$ cat src/rtl/control_unit.sv
// Instruction sequencer for the ALU/accumulator datapath: fetches from a synchronous
// program memory, decodes, and issues op/operand/accumulator-enable; handles JMP and HALT.
module control_unit (
  input  logic       clk,
  input  logic       rst,
  input  logic       run,
  output logic [7:0] prog_addr,
  input  logic [7:0] prog_data,
  input  logic [7:0] ext_data,
  output logic [3:0] operation_code,
  output logic [7:0] data_b,
  output logic       aku_enable,
  output logic       halted
);

  typedef enum logic [2:0] {
    FETCH   = 3'd0,
    DECODE  = 3'd1,
    OPERAND = 3'd2,
    EXEC    = 3'd3,
    HALT    = 3'd4
  } state_t;

  localparam logic [1:0] CLS_IMM  = 2'b00;
  localparam logic [1:0] CLS_EXT  = 2'b01;
  localparam logic [1:0] CLS_JMP  = 2'b10;
  localparam logic [1:0] CLS_HALT = 2'b11;

  state_t     state;
  logic [7:0] pc;
  logic [7:0] ir;

  // Instruction bits [5:4] carry no meaning; kept in ir only for visibility.
  logic unused_ir_bits;
  assign unused_ir_bits = ^ir[5:4];

  always_ff @(posedge clk or posedge rst) begin
    if (rst) begin
      state          <= FETCH;
      pc             <= 8'h00;
      ir             <= 8'h00;
      operation_code <= 4'h0;
      data_b         <= 8'h00;
    end else begin
      case (state)
        FETCH: begin
          if (run) begin
            pc    <= pc + 8'd1;
            state <= DECODE;
          end
        end
        DECODE: begin
          ir <= prog_data;
          case (prog_data[7:6])
            CLS_IMM, CLS_JMP: begin
              pc    <= pc + 8'd1;
              state <= OPERAND;
            end
            CLS_EXT: begin
              operation_code <= prog_data[3:0];
              data_b         <= ext_data;
              state          <= EXEC;
            end
            CLS_HALT: state <= HALT;
            default:  state <= HALT;
          endcase
        end
        OPERAND: begin
          // ir[7] alone separates JMP from ALU-immediate here.
          if (ir[7:6] == CLS_JMP) begin
            pc    <= prog_data;
            state <= FETCH;
          end else begin
            operation_code <= ir[3:0];
            data_b         <= prog_data;
            state          <= EXEC;
          end
        end
        EXEC:    state <= FETCH;
        HALT:    state <= HALT;
        default: state <= FETCH;
      endcase
    end
  end

  // Enables come straight off the state register so reset clears them at once.
  assign prog_addr  = pc;
  assign aku_enable = (state == EXEC);
  assign halted     = (state == HALT);

endmodule

$ cat config.mk
export PLATFORM = asap7
export DESIGN_NAME = control_unit
export DESIGN_NICKNAME = d
export VERILOG_FILES = /design/src/rtl/control_unit.sv
export SDC_FILE = /design/constraint.sdc
export NUM_CORES = 1
export LEC_CHECK = 0
export BUFFER_PORTS_ARGS = -buffer_cell BUFx2_ASAP7_75t_R
export CAP_MARGIN = 10
export CORE_UTILIZATION = 35
export CORNER = TC
export DETAILED_ROUTE_END_ITERATION = 8
export HOLD_SLACK_MARGIN = 6.0
export SLEW_MARGIN = 0
export SYNTH_ARGS = -nofsm -noshare
export SYNTH_HDL_FRONTEND = slang
export SYNTH_SLANG_ARGS = --single-unit
$ cat constraint.sdc
# times in ps, capacitances in fF
create_clock -name clk -period 265 [get_ports clk]
set_input_delay 13.25 -clock clk [delete_from_list [all_inputs] [get_ports clk]]
set_output_delay 13.25 -clock clk [all_outputs]
set_load 10 [all_outputs]
==> results.sh, run 1 <==
export IMPL_relSlewSlack=0.712
export IMPL_p_total_w=0.00110
export IMPL_initial_utilization=0.360
export IMPL_r2r_end="prog_addr[7]"
export IMPL_drv_cap=0
export IMPL_overflow=0
export IMPL_finClkSkew_ps=5.20
export IMPL_n_fill_cell=438
export IMPL_finalSetupViolations=0
export IMPL_dp_slack_ps=3.88
export IMPL_ant_nets=0
export IMPL_synth_area_top_cells="DFFASRHQNx1, OA21x2, OR3x1"
export IMPL_crit_chain="BUFx3, NAND2x2, OA21x2, AO32x1, AO22x2"
export IMPL_fin_crit_ps=260
export IMPL_clock_sinks=29
export IMPL_drive_above_1_share=0.454
export IMPL_final_hold_viol_count=0
export IMPL_worstHoldPathType="primary input to async pin"
export IMPL_ys_warn_count=1
export IMPL_synth_top_area_share=0.404
export IMPL_port_buffers=40
export IMPL_timing_fmax_ghz=3.85
export IMPL_cp_num_buf_inv=1
export IMPL_dr_pass1_iters=5
export IMPL_rows=32
export IMPL_ir_drop_mv=7.12
export IMPL_max_slew_worst_pin_slew_ps=92.2
export IMPL_grt_setup_unrepaired="true"
export IMPL_fp_dieW_um=10.8
export IMPL_cts_tree="built"
export IMPL_slowest_delay_ps=83
export IMPL_grt_total_usage=0.0661
export IMPL_n_antenna_cell=0
export IMPL_worstPathRequired_ps=299
export IMPL_netlist_area_um2=27.2
export IMPL_fin_crit_sh=0.979
export IMPL_die_area_um2=117
export IMPL_drt_iter0_drc=69
export IMPL_grt_max_degree=30
export IMPL_viasPerCell=6.25
export IMPL_place_gp_congestion=0.527
export IMPL_dominantRegCellSynth="DFFASRHQNx1"
export IMPL_status="finished, final reports clean"
export IMPL_r2r_cells=5
export IMPL_start_kind="flop"
export IMPL_grt_pass1_wl_um=957
export IMPL_num_vias=2231
export IMPL_first_global_vias=2002
export IMPL_synthCells=201
export IMPL_power_static_leakage_nw=23.7
export IMPL_wire_per_inst_um=1.80
export IMPL_routed_wl_um=643
export IMPL_r2r_start="state[2]"
export IMPL_crit_family="flip-flops"
export IMPL_cts_buffer_depth=2
export IMPL_cpMaxStageDelayCell="DFFASRHQNx1"
export IMPL_netlist_cell_type_count=34
export IMPL_num_io_pins=41
export IMPL_path_class="flop to flop"
export IMPL_fin_tns_setup_ps=0
export IMPL_cts_root_buf="BUFx2"
export IMPL_dr_wl_m3_um=307
export IMPL_core_area_um2=75.6
export IMPL_endpoint_kind="flop"
export IMPL_dpl_hpwl_um=444
export IMPL_yosysTopAreaCell="DFFASRHQNx1"
export IMPL_regArea_um2=11.0
export IMPL_setup_slack_ps=5.47
export IMPL_rrSetupSlack_ps=5
export IMPL_path_max_fanout=21
export IMPL_area_growth_pct=27.7
export IMPL_h_tree_depth=2
export IMPL_powerDensity_mw_per_mm2=31500
export IMPL_path_clk_slew_ps=28
export IMPL_cts_buffers=5
export IMPL_fin_nets=311
export IMPL_seq_area_frac_synth=0.404
export IMPL_synth_async_reset_ratio=1.00
export IMPL_wl_m2_um=241
export IMPL_final_common_cell="BUFx2"
export IMPL_m4_length_um=79
export IMPL_multiInputGateArea_um2=13.3
export IMPL_synth_seq_cells=29
export IMPL_die_y_um=10.8
export IMPL_clk_latency_ps=51
export IMPL_crit_arrival_ps=293
export IMPL_syn_avg_cell_area_um2=0.135
export IMPL_drc=0
export IMPL_drv_slew=0
export IMPL_most_common_layout_cells="BUFx2, INVx1, DFFASRHQNx1, TIEHIx1, OA21x2"
==> per-stage QoR <==
stage,instance area (µm²),utilization,hold WS [ps],cells
floorplan,28.4,-,21.2,229
global placement,32.6,0.431,46.8,331
detailed placement,32.6,0.431,47.5,331
CTS,34.2,0.453,7.73,352
global route,34.7,0.459,6.37,357
finish,34.7,0.459,9.10,357
==> layout make-up <==
| type | instances | area share |
|---|---|---|
| Tap cell | 64 | 0.0537 |
| Tie cell | 29 | 0.0365 |
| Clock inverter | 1 | 0.00210 |
| Clock buffer | 7 | 0.0176 |
| Sequential cell | 29 | 0.317 |
| Timing Repair Buffer | 69 | 0.152 |
| Multi-Input combinational cell | 127 | 0.382 |
| Inverter | 31 | 0.0399 |
==> state kept, by name, summed over array words and instances, names as in the netlist <==
register,flops
ir,6
state,3
operation_code,4
data_b,8
prog_addr,8
==> report_power, final <==
group | switching (W) | internal, W
sequential | 0.0000422 | 0.000225
combinational | 0.000449 | 0.000298
clock | 0.0000456 | 0.0000369
==> cell usage after synthesis (2+ instances only) <==
cell type    number
AND2x2            2
AND3x1            5
AO21x1           18
AO22x1            2
AO22x2            5
AO32x1            5
AOI21x1           5
AOI22x1           2
BUFx2             4
BUFx3             3
BUFx6f            5
DFFASRHQNx1      29
INVx1            30
NAND2x1           9
NOR2x1            2
NOR2x2            2
OA211x2           7
OA21x2           27
OA22x2            2
OR2x2             2
OR3x1            22
==> what timing repair did <==
item	CTS	global route
setup endpoints to repair	0	21
setup buffers	0	3
resized for setup	0	3
hold buffers	13	0
endpoints found under the hold margin	44	0
==> per-layer routing <==
metal,share of wire,vias to the layer above,track usage
M1,-,856,-
M7,0,-,0
M6,0,0,0
M2,0.37,1217,0.156
M4,0.12,22,0.0267
M3,0.48,136,0.125
M5,0.023,0,0.0148
==> logic make-up (layout without fill, tap and decap cells) <==
kind of cell | Yosys count | count (layout) | synth area share
compound gates | 76 | 77 | 0.308
buf+inv | 46 | 108 | 0.115
flops | 29 | 29 | 0.404
other cells | 1 | 29 | 0.00161
simple gates | 49 | 50 | 0.171
==> worst max path at each step <==
stage / from / to / cells after the start
2_1_floorplan: state[0] / data_b[0] / 5
3_3_place_gp: state[1] / prog_addr[1] / 4
3_5_place_dp: state[0] / operation_code[0] / 4
4_1_cts: state[1] / prog_addr[1] / 4
5_1_grt: state[2] / prog_addr[1] / 5
6_report: state[2] / prog_addr[7] / 5
==> worst min-delay path: cells and delay by family <==
family   cells  cell delay, ps
buf+inv      4              82
Power figures use the tool's default switching activity.
==> run 2: changes to the inputs <==
--- a/config.mk
+++ b/config.mk
@@ -7,10 +7,11 @@
 export LEC_CHECK = 0
 export BUFFER_PORTS_ARGS = -buffer_cell BUFx2_ASAP7_75t_R
 export CAP_MARGIN = 10
-export CORE_UTILIZATION = 35
+export CORE_UTILIZATION = 45
 export CORNER = TC
 export DETAILED_ROUTE_END_ITERATION = 8
 export HOLD_SLACK_MARGIN = 6.0
+export PLACE_DENSITY = 0.68
 export SLEW_MARGIN = 0
 export SYNTH_ARGS = -nofsm -noshare
 export SYNTH_HDL_FRONTEND = slang
==> run 2 against run 1 <==
First-iteration DRC count decreased by 30%. Utilization increased by 13 points. Clock-buffer cell count unchanged. Critical path type unchanged. Highest routed layer unchanged. Die area decreased by 18%. Design area decreased by 1.0%.
==> results.sh, run 2 (same netlist as run 1, synthesis figures left out) <==
export IMPL_powerDensity_mw_per_mm2=31700
export IMPL_first_global_vias=2056
export IMPL_area_growth_pct=26.4
export IMPL_post_dp_cell_area_um2=32.3
export IMPL_overflow=0
export IMPL_most_common_layout_cells="BUFx2, INVx1, DFFASRHQNx1, TIEHIx1, OA21x2"
export IMPL_viasPerCell=6.37
export IMPL_grt_setup_unrepaired="false"
export IMPL_h_tree_depth=2
export IMPL_final_common_cell="BUFx2"
export IMPL_initial_utilization=0.466
export IMPL_ant_nets=0
export IMPL_num_vias=2210
export IMPL_routed_wl_um=607
export IMPL_path_max_fanout=21
export IMPL_fp_dieW_um=9.77
export IMPL_max_slew_worst_pin_slew_ps=91.5
export IMPL_worstHoldPathType="primary input to async pin"
export IMPL_drive_above_1_share=0.447
export IMPL_clock_sinks=29
export IMPL_drv_cap=0
export IMPL_fin_tns_setup_ps=0
export IMPL_fin_crit_ps=258
export IMPL_status="finished, final reports clean"
export IMPL_grt_total_usage=0.0763
export IMPL_worstPathRequired_ps=298
export IMPL_crit_arrival_ps=291
export IMPL_die_area_um2=95.5
export IMPL_core_area_um2=58.4
export IMPL_num_io_pins=41
export IMPL_relSlewSlack=0.714
export IMPL_rows=28
export IMPL_ir_drop_mv=5.75
export IMPL_r2r_cells=6
export IMPL_cts_buffer_depth=2
export IMPL_fin_crit_sh=0.972
export IMPL_cts_buffers=5
export IMPL_final_hold_viol_count=0
export IMPL_dr_pass1_iters=3
export IMPL_finalSetupViolations=0
export IMPL_grt_max_degree=30
export IMPL_power_static_leakage_nw=23.6
export IMPL_clk_latency_ps=49
export IMPL_drc=0
export IMPL_port_buffers=40
export IMPL_path_class="flop to flop"
export IMPL_cts_root_buf="BUFx2"
export IMPL_finClkSkew_ps=3.92
export IMPL_endpoint_kind="flop"
export IMPL_place_gp_congestion=0.557
export IMPL_timing_fmax_ghz=3.88
export IMPL_drt_iter0_drc=48
export IMPL_start_kind="flop"
export IMPL_grt_pass1_wl_um=947
export IMPL_fin_nets=309
export IMPL_dpl_hpwl_um=424
export IMPL_path_clk_slew_ps=31
export IMPL_wire_per_inst_um=1.75
export IMPL_n_antenna_cell=0
export IMPL_cts_tree="built"
export IMPL_postLayoutCellArea_um2=34.4
export IMPL_die_y_um=9.77
export IMPL_drv_slew=0
## run 2: timing repair
item | CTS | global route
gates resized for setup | 1 | 4
hold buffers | 13 | 0
cloned | 0 | 1
setup buffers | 2 | 1
endpoints found under the hold margin | 43 | 0
endpoints found under the setup margin | 2 | 20
## run 2: metrics by stage
step | total power [W] | utilization | setup WS [ps] | hold slack (ps) | std cells
5_1_grt | 0.00112 | 0.589 | 0.143 | 5.63 | 347
4_1_cts | 0.00108 | 0.584 | 2.68 | 6.70 | 345
3_5_place_dp | 0.000991 | 0.552 | 4.30 | 47.3 | 322
2_1_floorplan | 0.000913 | - | 15.0 | 21.2 | 229
3_3_place_gp | 0.000990 | 0.552 | 3.43 | 46.8 | 322
6_report | 0.00109 | 0.589 | 7.46 | 5.17 | 347
## run 2: layout make-up
cell class                      count  area [µm²]
Tap cell                           56        1.63
Sequential cell                    29        11.0
Tie cell                           29        1.27
Fill cell                         346        24.0
Multi-Input combinational cell    126        13.1
Clock inverter                      1      0.0729
Timing Repair Buffer               68        5.28
Inverter                           31        1.37
Clock buffer                        7       0.612
## run 2: worst paths after layout
path / start / end / slack [ps]
worst max-delay path: state[2] / prog_addr[4] / 7
worst min-delay path: rst / data_b[2] / 5
worst max register to register: state[2] / prog_addr[4] / 7
worst min register to register: ir[0] / ir[0] / 69
max in group asynchronous: rst / ir[2] / 225
min in group clk: prog_data[6] / ir[6] / 8
## run 2: critical path, cell delays in order (launching register included)
cell	delay (ps)
DFFASRHQNx1	71
BUFx3	27
BUFx3	19
NAND2x2	37
OA21x2	35
AO32x1	23
AO22x1	24
## run 2: metal layers
layer	vias to the layer above	track usage	wire (µm)
M3	153	0.156	305
M7	-	0	0
M2	1183	0.168	216
M4	26	0.0264	62
M1	848	-	-
M6	0	0	0
M5	0	0.0223	23
## run 2: power by group
part           leakage (nW)  switching [W]  internal (W)
combinational          17.7       0.000446      0.000296
clock                 0.725      0.0000458     0.0000369
sequential             5.15      0.0000412      0.000225
==> run 3: changes to the inputs <==
--- a/config.mk
+++ b/config.mk
@@ -5,13 +5,12 @@
 export SDC_FILE = /design/constraint.sdc
 export NUM_CORES = 1
 export LEC_CHECK = 0
-export BUFFER_PORTS_ARGS = -buffer_cell BUFx2_ASAP7_75t_R
 export CAP_MARGIN = 10
 export CORE_UTILIZATION = 45
 export CORNER = TC
 export DETAILED_ROUTE_END_ITERATION = 8
+export DONT_BUFFER_PORTS = 1
 export HOLD_SLACK_MARGIN = 6.0
-export PLACE_DENSITY = 0.68
 export SLEW_MARGIN = 0
 export SYNTH_ARGS = -nofsm -noshare
 export SYNTH_HDL_FRONTEND = slang
==> run 3 against run 2 <==
Setup slack gained 0.39 ps. Via count grew 3.3%. Global-route usage up 0.66 points. Die area stayed put. Combinational power up 5.0%. Wire length grew 7.2%. Fmax is 0.15% higher. First-iteration DRC count is 23% higher. Sequential share of layout area is 0.73 points lower. Non-clock buffer count up 2. Utilization rose by 1.4 points. Clock-buffer cell count increased by 1. Largest power group unchanged.
==> results.sh, run 3 (same netlist as run 1, synthesis figures left out) <==
export IMPL_power_static_leakage_nw=25.4
export IMPL_die_y_um=9.77
export IMPL_clk_latency_ps=50
export IMPL_overflow=0
export IMPL_start_kind="flop"
export IMPL_relSlewSlack=0.699
export IMPL_fin_crit_ps=257
export IMPL_ir_drop_mv=6.33
export IMPL_m4_length_um=65
export IMPL_status="finished, final reports clean"
export IMPL_r2r_start="state[0]"
export IMPL_final_hold_viol_count=0
export IMPL_h_tree_depth=2
export IMPL_grt_total_usage=0.0829
export IMPL_cp_num_buf_inv=1
export IMPL_final_common_cell="BUFx2"
export IMPL_crit_family="compound AO/OA/AOI/OAI gates"
export IMPL_grt_max_degree=30
export IMPL_dr_pass1_iters=4
export IMPL_dp_cells=303
export IMPL_powerDensity_mw_per_mm2=32600
export IMPL_port_buffers=0
export IMPL_path_class="flop to flop"
export IMPL_viasPerCell=6.53
export IMPL_slowest_delay_ps=86
export IMPL_grt_setup_unrepaired="false"
export IMPL_die_area_um2=95.5
export IMPL_cp_startpoint="state[0]"
export IMPL_crit_top_cell="OA211x2"
export IMPL_path_max_fanout=8
export IMPL_cts_buffers=5
export IMPL_p_int_w=0.000603
export IMPL_fin_tns_setup_ps=0
export IMPL_drc=0
export IMPL_max_slew_worst_pin_slew_ps=96.4
export IMPL_finalSetupViolations=0
export IMPL_fp_dieW_um=9.77
export IMPL_cts_root_buf="BUFx2"
export IMPL_routed_wl_um=651
export IMPL_core_area_um2=58.4
export IMPL_rows=28
export IMPL_ant_nets=0
export IMPL_worstPathRequired_ps=311
export IMPL_fin_nets=312
export IMPL_fin_crit_sh=0.970
export IMPL_drt_iter0_drc=59
export IMPL_dr_wl_m3_um=314
export IMPL_dp_slack_ps=1.54
export IMPL_cts_buffer_depth=2
export IMPL_setup_slack_ps=7.84
export IMPL_crit_arrival_ps=303
export IMPL_path_clk_slew_ps=29
export IMPL_initial_utilization=0.466
export IMPL_n_fill_cell=315
export IMPL_wire_per_inst_um=1.86
export IMPL_endpoint_kind="flop"
export IMPL_crit_chain="AND2x4, OA211x2, BUFx3, OA211x2, AO21x1"
export IMPL_power_share_clock=0.087
export IMPL_most_common_layout_cells="BUFx2, BUFx3, INVx1, DFFASRHQNx1, TIEHIx1"
export IMPL_pwr_share_seq=0.234
export IMPL_p_switching_w=0.000544
export IMPL_timing_fmax_ghz=3.89
export IMPL_area_growth_pct=29.3
export IMPL_drv_cap=0
export IMPL_num_io_pins=41
export IMPL_wl_m2_um=246
export IMPL_drv_slew=0
export IMPL_place_gp_congestion=0.549
export IMPL_clock_sinks=29
export IMPL_cts_tree="built"
export IMPL_dpl_hpwl_um=446
export IMPL_p_sw_frac=0.474
export IMPL_num_vias=2284
export IMPL_final_util=0.602
export IMPL_finClkSkew_ps=3.84
export IMPL_cpMaxStageDelayCell="DFFASRHQNx1"
export IMPL_grt_pass1_wl_um=1030
export IMPL_n_antenna_cell=0
export IMPL_stdcell_count=350
export IMPL_worstHoldPathType="primary input to async pin"
export IMPL_p_comb_frac=0.679
export IMPL_drive_above_1_share=0.456
export IMPL_first_global_vias=2099
==> run 3: changes by cell type in the layout (fill, tap and decap cells not counted), sizes merged <==
cell and delta:
AND4 -1, OA211 +1, BUF +3, NAND2 +1, INV -1
==> run 3: per-stage QoR <==
stage	hold WS, ps	instance area, µm²	total power (W)
after global routing	7.63	35.2	0.00118
after CTS	7.01	34.6	0.00113
after detailed placement	22.0	31.2	0.00101
after floorplan	21.2	28.4	0.000913
after global placement	22.3	31.2	0.000998
final	7.08	35.2	0.00115
==> run 3: layout make-up <==
| class | count | area (µm²) | area share |
|---|---|---|---|
| tie | 29 | 1.27 | 0.0361 |
| inverter | 31 | 1.39 | 0.0394 |
| clock buffer | 8 | 0.846 | 0.0240 |
| multi-input combinational | 127 | 13.2 | 0.376 |
| sequential | 29 | 11.0 | 0.313 |
| tap | 56 | 1.63 | 0.0464 |
| timing repair buffer | 70 | 5.80 | 0.165 |
==> run 3: tightest hold or removal path: cells and delay by family <==
family,cells,cell delay [ps]
buffers and inverters,4,81
==> run 3: what timing repair did <==
action	4_1_cts	5_1_grt
hold endpoints to repair	55	0
resized for setup	0	2
setup buffers	0	3
hold buffers	34	0
endpoints found under the setup margin	0	19
==> run 3: worst paths after layout <==
kind / cells after the start / to / slack [ps]
worst max-delay path: 5 / operation_code[2] / 8
worst min-delay path: 4 / data_b[4] / 7
worst max register to register: 5 / operation_code[2] / 8
worst min register to register: 2 / operation_code[0] / 68
max in group asynchronous: 4 / prog_addr[7] / 228
min in group clk: 4 / operation_code[0] / 9
==> run 3: power by group through the flow <==
stage	Clock (W)	Combinational [W]	Sequential, W
final	0.0000995	0.000779	0.000268
after global routing	0.000104	0.000804	0.000272
after floorplan	0	0.000646	0.000267
after global placement	0	0.000728	0.000270
after detailed placement	0	0.000734	0.000271
after CTS	0.000102	0.000764	0.000267
==> run 3: routing by layer <==
| layer | part of all wire | up-vias | global-route usage |
|---|---|---|---|
| M7 | 0 | - | 0 |
| M6 | 0 | 0 | 0 |
| M5 | 0.038 | 0 | 0.0266 |
| M4 | 0.10 | 30 | 0.0268 |
| M3 | 0.48 | 162 | 0.166 |
| M2 | 0.38 | 1237 | 0.186 |
| M1 | - | 855 | - |
